===== config.mk =====
export PLATFORM = ihp-sg13g2
export DESIGN_NAME = adder_arbiter
export DESIGN_NICKNAME = d
export VERILOG_FILES = /design/src/rtl/adder_arbiter.sv
export SDC_FILE = /design/constraint.sdc
export NUM_CORES = 1
export LEC_CHECK = 0
export BUFFER_PORTS_ARGS = -buffer_cell sg13g2_buf_2
export CAP_MARGIN = 20
export CORE_MARGIN = 24
export CORE_UTILIZATION = 50
export CTS_CLUSTER_DIAMETER = 150
export DETAILED_ROUTE_END_ITERATION = 12
export PLACE_DENSITY = 0.8
export SLEW_MARGIN = 20
export SYNTH_ARGS = -nofsm -noshare
export SYNTH_HDL_FRONTEND = slang
export SYNTH_SLANG_ARGS = --single-unit

===== constraint.sdc =====
create_clock -name clk -period 1.82 [get_ports clk]
set_clock_uncertainty 0.1 [all_clocks]
set_input_delay 0.364 -clock clk [delete_from_list [all_inputs] [get_ports clk]]
set_output_delay 0.364 -clock clk [all_outputs]
set_load 0.03 [all_outputs]

===== src/rtl/adder_arbiter.sv =====
// adder_arbiter: shares one registered WIDTH-bit adder between NREQ requesters
// with round-robin arbitration. One transaction is in flight at a time:
//   IDLE -> accept winner (operands latched) -> ADD (sum registered) -> RESP
//   (held until io_resp_ready) -> IDLE.
//
// Ports:
//   clk, rst_n       clock (rising edge), asynchronous active-low reset
//   io_req_valid     [NREQ]        per-requester operand valid
//   io_req_ready     [NREQ]        one-hot accept (combinational in IDLE)
//   io_req_a/b       [NREQ*WIDTH]  operands, requester i at [i*WIDTH +: WIDTH]
//   io_resp_valid    result available (RESP state)
//   io_resp_ready    consumer accepts result
//   io_resp_id       [IDW]   requester owning the result
//   io_resp_sum      [WIDTH] a+b mod 2^WIDTH
//   io_resp_carry    carry out of a+b (only with ADDER_ARB_CARRY_EN defined)
//
// Build option: define ADDER_ARB_CARRY_EN to widen the adder register by one
// bit and expose the carry on io_resp_carry.
module adder_arbiter #(
  parameter int WIDTH = 16,
  parameter int NREQ  = 4,
  parameter int IDW   = 2
) (
  input  logic                  clk,
  input  logic                  rst_n,
  input  logic [NREQ-1:0]       io_req_valid,
  output logic [NREQ-1:0]       io_req_ready,
  input  logic [NREQ*WIDTH-1:0] io_req_a,
  input  logic [NREQ*WIDTH-1:0] io_req_b,
  output logic                  io_resp_valid,
  input  logic                  io_resp_ready,
  output logic [IDW-1:0]        io_resp_id,
  output logic [WIDTH-1:0]      io_resp_sum
`ifdef ADDER_ARB_CARRY_EN
  ,
  output logic                  io_resp_carry
`endif
);

`ifdef ADDER_ARB_CARRY_EN
  localparam int SW = WIDTH + 1;
`else
  localparam int SW = WIDTH;
`endif

  typedef enum logic [1:0] {IDLE, ADD, RESP} state_t;

  state_t                state_q, state_d;
  logic [IDW-1:0]        ptr_q, ptr_d;
  logic [IDW-1:0]        id_q, id_d;
  logic [IDW-1:0]        resp_id_q, resp_id_d;
  logic [WIDTH-1:0]      op_a_q, op_a_d;
  logic [WIDTH-1:0]      op_b_q, op_b_d;
  logic [SW-1:0]         sum_q, sum_d;

  // Unpacked view of the flat operand buses, one lane per requester.
  logic [NREQ-1:0][WIDTH-1:0] req_a, req_b;
  for (genvar i = 0; i < NREQ; i++) begin : g_lane
    assign req_a[i] = io_req_a[i*WIDTH +: WIDTH];
    assign req_b[i] = io_req_b[i*WIDTH +: WIDTH];
  end

  // Rotating search starting at ptr; first valid hit wins.
  logic           found;
  logic [IDW-1:0] win;
  always_comb begin
    found = 1'b0;
    win   = '0;
    for (int k = 0; k < NREQ; k++) begin
      if (!found && io_req_valid[(int'(ptr_q) + k) % NREQ]) begin
        found = 1'b1;
        win   = IDW'((int'(ptr_q) + k) % NREQ);
      end
    end
  end

  // Gated by rst_n so no grant is advertised while reset is held.
  assign io_req_ready = (rst_n && state_q == IDLE && found) ? (NREQ'(1) << win) : '0;

  always_comb begin
    state_d   = state_q;
    ptr_d     = ptr_q;
    id_d      = id_q;
    resp_id_d = resp_id_q;
    op_a_d    = op_a_q;
    op_b_d    = op_b_q;
    sum_d     = sum_q;
    case (state_q)
      IDLE: begin
        if (found) begin
          op_a_d  = req_a[win];
          op_b_d  = req_b[win];
          id_d    = win;
          ptr_d   = (win == IDW'(NREQ - 1)) ? '0 : win + 1'b1;
          state_d = ADD;
        end
      end
      ADD: begin
        // Response id moves together with the sum so both hold their last
        // value while the next transaction is being accepted.
        sum_d     = SW'(op_a_q) + SW'(op_b_q);
        resp_id_d = id_q;
        state_d   = RESP;
      end
      RESP: begin
        if (io_resp_ready) state_d = IDLE;
      end
      default: state_d = IDLE;
    endcase
  end

  always_ff @(posedge clk or negedge rst_n) begin
    if (!rst_n) begin
      state_q   <= IDLE;
      ptr_q     <= '0;
      id_q      <= '0;
      resp_id_q <= '0;
      op_a_q    <= '0;
      op_b_q    <= '0;
      sum_q     <= '0;
    end else begin
      state_q   <= state_d;
      ptr_q     <= ptr_d;
      id_q      <= id_d;
      resp_id_q <= resp_id_d;
      op_a_q    <= op_a_d;
      op_b_q    <= op_b_d;
      sum_q     <= sum_d;
    end
  end

  assign io_resp_valid = (state_q == RESP);
  assign io_resp_id    = resp_id_q;
  assign io_resp_sum   = sum_q[WIDTH-1:0];
`ifdef ADDER_ARB_CARRY_EN
  assign io_resp_carry = sum_q[WIDTH];
`endif

endmodule


# Word-level counts from Yosys, hierarchy flattened
# Cells that the tools add are included.
# Widths: inputs -> output; s select.
[word_totals]
ff_bits = 56
inputBits = 135
wordCells = 68
output_inout_bits = 23
[op_classes]
n_lt_le_gt_ge = 5
shifts = 1
addsub = 5
muxes = 28
bitwise = 3
n_reduce_logical = 14
eq_ne = 5
[op_table]
columns = ["op", "count"]
rows = [
  ["$bmux 16 s2", 2],
  ["$mux 16", 2],
  ["$add 16x16->16", 1],
  ["$mux 2", 7],
  ["$lt 3x4->1 const B", 3],
  ["$mux 1", 11],
  ["$bmux 1 s2", 4],
  ["$lt 2x3->1 const B", 2],
  ["$pmux 2 s3", 1],
  ["$reduce_or 2->1", 3],
  ["$logic_and 1x1->1", 5],
  ["$add 2x1->2 const B", 2],
  ["$add 2x2->2 const B", 2],
  ["$eq 2x2->1 const B", 2],
  ["$mux 4", 1],
  ["$reduce_and 2->1", 2],
  ["$shl 1x2->4 const A", 1],
  ["$and 1x1->1 const A", 3],
  ["$logic_not 1->1", 3],
  ["$eq 2x1->1 const B", 1],
  ["$logic_not 2->1", 1],
  ["$ne 2x1->1 const B", 1],
  ["$ne 2x2->1 const B", 1],
]

# Longest topological paths before layout
[logic_depth]
depth_word = 16
depth_mapped = 9
mapped_depth_nobuf = 8

# Worst setup path after synthesis
# OpenSTA, ideal clock, no wires.
[synth_path]
kind = "input to output"
from = "input io_req_valid[3]"
to = "output io_req_ready[0]"
arrival_time_ps = 1303
required_time_ps = 1356
path_slack_ps = 53
stages = 6
path_buffers = 2
cell_sequence = "nand2b_1 a21oi_1 a21oi_1 buf_1 buf_1 nor3_1"
[synth_between]
elab_chain_cells = 14
elab_cells_between_ends = 28
cone_classes = "1 x shift; 20 x mux; 7 x reduce/logical"
[synth_rtl]
columns = ["item", "line", "rtl"]
rows = [
  ["start, declared", "26", "input logic [NREQ-1:0] io_req_valid,"],
  ["$bmux 1 s2", "70", "if (!found && io_req_valid[(int'(ptr_q) + k) % NREQ]) begin"],
  ["$mux 1 (implied by the code)", "70", ""],
  ["$mux 1", "70", ""],
  ["$logic_not 1->1", "70", ""],
  ["$logic_and 1x1->1", "70", ""],
  ["$mux 1", "70", ""],
  ["$logic_not 1->1", "70", ""],
  ["$logic_and 1x1->1", "70", ""],
  ["$mux 1", "70", ""],
  ["$logic_not 1->1", "70", ""],
  ["$logic_and 1x1->1", "70", ""],
  ["$mux 2 or $mux 1 (tied branches)", "70", ""],
  ["$shl 1x2->4 or $logic_and 1x1->1 (tied branches)", "78", "assign io_req_ready = (rst_n && state_q == IDLE && found) ? (NREQ'(1) << win) : '0;"],
  ["$mux 4 *", "78", ""],
  ["end, declared", "27", "output logic [NREQ-1:0] io_req_ready,"],
]
# Every way passes the cells marked *; elsewhere a longest branch is shown, timed or not. The select of a mux whose other input is x is not followed.

# Worst setup path in the final report
[layout_path]
from = "register op_a_q[0]"
to = "register sum_q[14], in the netlist io_resp_sum[14]"
[layout_between]
elab_chain_cells = 1
[layout_rtl]
columns = ["item", "line", "rtl"]
rows = [
  ["start, declared", "52", "logic [WIDTH-1:0] op_a_q, op_a_d;"],
  ["start signal, assigned", "126", "op_a_q <= op_a_d;"],
  ["$add 16x16->16", "101", "sum_d = SW'(op_a_q) + SW'(op_b_q);"],
  ["end signal, assigned", "128", "sum_q <= sum_d;"],
  ["end, declared", "54", "logic [SW-1:0] sum_q, sum_d;"],
]
# No other way between the ends.
# A chain may end at the register's enable or synchronous reset.

==> summary.md <==
| Metric | Value |
|---|---|
| Pwr per Cell Area | 824 nW/um^2 |
| First-pass GRT wire length | 24400 um |
| Worst Path Max Fanout | 5 |
| TritonCTS buffer count | 9 |
| Most common cell after layout, fill and taps aside | buf_2 |
| Cts hold-fix bufs | 0 |
| Max-fanout violation count | 0 |
| Die Y | 164 um |
| # IOs | 158 |
| Period utilization | 0.949 |
| Worst hold path type | reg2reg |
| Relative slew slack | 0.898 |
| Final WS setup | 92.9 ps |
| Vias per inst | 6.10 |
| Reg2Reg Setup Slack | 90 ps |
| Sequential share of the synthesized area | 0.405 |
| Tap Cells | 0 |
| Max-slew violation count | 0 |
| Final Wtd Congestion | 0.600 |
| Die W | 164 um |
| Row cnt | 30 |
| Synth unique cells | 34 |
| Final HPWL DP | 14300 um |
| Max Root-Sink Buffers | 2 |
| Worst hold stages | 2 |
| Most frequent cells in the layout | buf_2 (165), dfrbpq_1 (56), nand2_1 (39), o21ai_1 (32), mux4_1 (32) |
| Max IR drop VDD | 16.0 mV |
| Synthesized area per cell | 19.3 sq um |
| First-pass DRT Iterations | 4 |
| Total of max-cap violations | 0 |
| Clock slew at reported path FFs | 50 ps |
| Hold endpoint | io_resp_sum[12] |
| Share of cells above drive strength 1 | 0.351 |
| Cells after synthesis | 352 |
| DR WL/cell | 31.0 um |
| Setup violators final | 0 |
| Worst endpoint required time | 1840 ps |
| Crit-path cells | nand3_1, a221oi_1, o21ai_1, a21o_2, a221oi_1, or4_2, a21oi_1, or3_1 |
| Starting Density | 0.514 |
| Hold Path Origin | io_resp_sum[12] |
| Simple-Gate Fraction of Synth Area | 0.135 |
| Yosys reg bits | 56 |
| Via count | 3272 |
| Post-synthesis xor/xnor area fraction | 0.0621 |
| Worst-margin pin slew | 257 ps |
| DIE AREA | 27000 sq um |
| CTS tree | built |
| DRC viols | 0 |
| Pre-CTS setup slack | 39.6 ps |
| Area delta synth->final | 24.8% |
| Vias in the first global route | 3437 |
| GRT Overall Usage | 0.0822 |
| LEAKAGE | 0.351 uW |
| Netlist Area Pre-Place | 6780 sq um |
| Predominant post-synthesis flop cell | dfrbpq_1 |
| Worst R2R Path Depth | 8 |
| Startpoint types | flip-flop |
| Pin count of the biggest net entering global routing | 9 |
| Highest-delay cell along the critical path | dfrbpq_1 |
| Syn nets | 487 |
| Worst r2r src | op_a_q[0] |
| Nets | 673 |
| Total power | 6970 uW |
| Yosys warnings | 1 |
| Complex-gate fraction of the synthesized area | 0.0897 |
| CTS root buffer | buf_4 |
| Initial antenna violation count | 0 |
| Crit path launch | op_a_q[0] |
| Clock Latency Late Sink | 240 ps |
| Sinks on Clock Net | 56 |
| Input/output buffers | 157 |
| Diode count | 0 |
| H-tree levels | 3 |
| Core Area | 13200 sq um |
| Final ANT Viol Nets | 0 |
| Combinational family with the most area after synthesis | multiplexers |
| Global route overflow | 0 |
| Crit path DAT | 1750 ps |
| Initial drt markers | 216 |
| CP Capture Type | flip-flop |
| Crit Path Category | reg2reg |
| Period minus WS final | 1730 ps |
| Status | complete, no violations |
| Fmax | 579 MHz |
| Mux share of post-synthesis cell area | 0.261 |
| Crit-path most repeated cell | a221oi_1 |
| Reg-to-Reg End | io_resp_sum[14] |
| Drt total wl | 16600 um |
| Hold Vio Cnt, Final | 0 |
| Biggest cell delay along the critical path | 240 ps |
-- area by class of cell --
cell class / count / area, sq um
clock buffers: 9 / 131
fillers: 667 / 4710
inverters: 10 / 54.4
multi-input cells: 258 / 3710
flip-flops and latches: 56 / 2740
repair buffers: 203 / 1820
-- cells in the mapped netlist, types with 4 or more instances --
cell type / instances / area share
a21oi_1: 18 / 0.024
a221oi_1: 7 / 0.015
and2_1: 7 / 0.0094
buf_1: 19 / 0.020
buf_4: 4 / 0.0086
dfrbpq_1: 56 / 0.40
inv_1: 10 / 0.0080
mux2_1: 29 / 0.078
mux4_1: 32 / 0.18
nand2_1: 39 / 0.042
nand2b_1: 5 / 0.0067
nand3_1: 5 / 0.0067
nor2_1: 15 / 0.016
nor3_1: 12 / 0.016
nor4_1: 6 / 0.0096
o21ai_1: 32 / 0.043
or2_1: 5 / 0.0067
xnor2_1: 20 / 0.043
xor2_1: 9 / 0.019
-- kinds of logic after synthesis --
kind of cell,count (synthesis)
flops,56
compound gates,61
buf+inv,38
xor+xnor,29
simple gates,106
mux,62
-- power breakdown --
| group | internal (uW) | switching (uW) | total (uW) |
|---|---|---|---|
| logic | 1880 | 1720 | 3600 |
| clock network | 182 | 251 | 433 |
| registers | 2560 | 377 | 2940 |
-- per-stage QoR --
step	util	hold WS (ps)	cells	setup TNS (ps)	cell area (sq um)
detailed placement	0.630	176	524	0	8300
global route	0.642	192	536	-11.7	8460
global placement	0.630	172	524	0	8300
finish	0.642	187	536	0	8460
floorplan	-	199	352	0	6780
CTS	0.640	191	533	0	8430
-- what timing repair did --
action                     in CTS  in global routing
resized for setup               0                  2
setup buffers                   0                  3
setup endpoints to repair       0                  8
-- per-layer routing --
metal   routed length (um)  vias up  track usage
Metal1                   -     1735            -
Metal2                8890     1460        0.211
Metal3                7160       77        0.125
Metal4                 540        0      0.00271
Metal5                   0        -            0
-- sequential cells by signal, summed over array words and instances (netlist names) --
name,cells
op_a_q,16
ptr_q,2
io_resp_id,2
op_b_q,16
io_resp_sum,16
state_q,2
id_q,2
-- critical path, delay by kind of cell, from the launching register on --
kind	cells	cell delay (ps)
and+or+nand+nor	3	470
DFF	1	240
AOI/OAI and AO/OA	5	810
-- worst max-delay path by stage --
stage	end	slack, ps	depth (start not counted)
after global routing	io_resp_sum[9]	-8	10
after floorplan	io_req_ready[0]	50	6
after CTS	io_req_ready[3]	30	6
after detailed placement	op_b_q[4]	40	9
after global placement	io_req_ready[3]	100	7
final	io_resp_sum[14]	90	8
No activity file was read; power rests on OpenSTA's default activity.
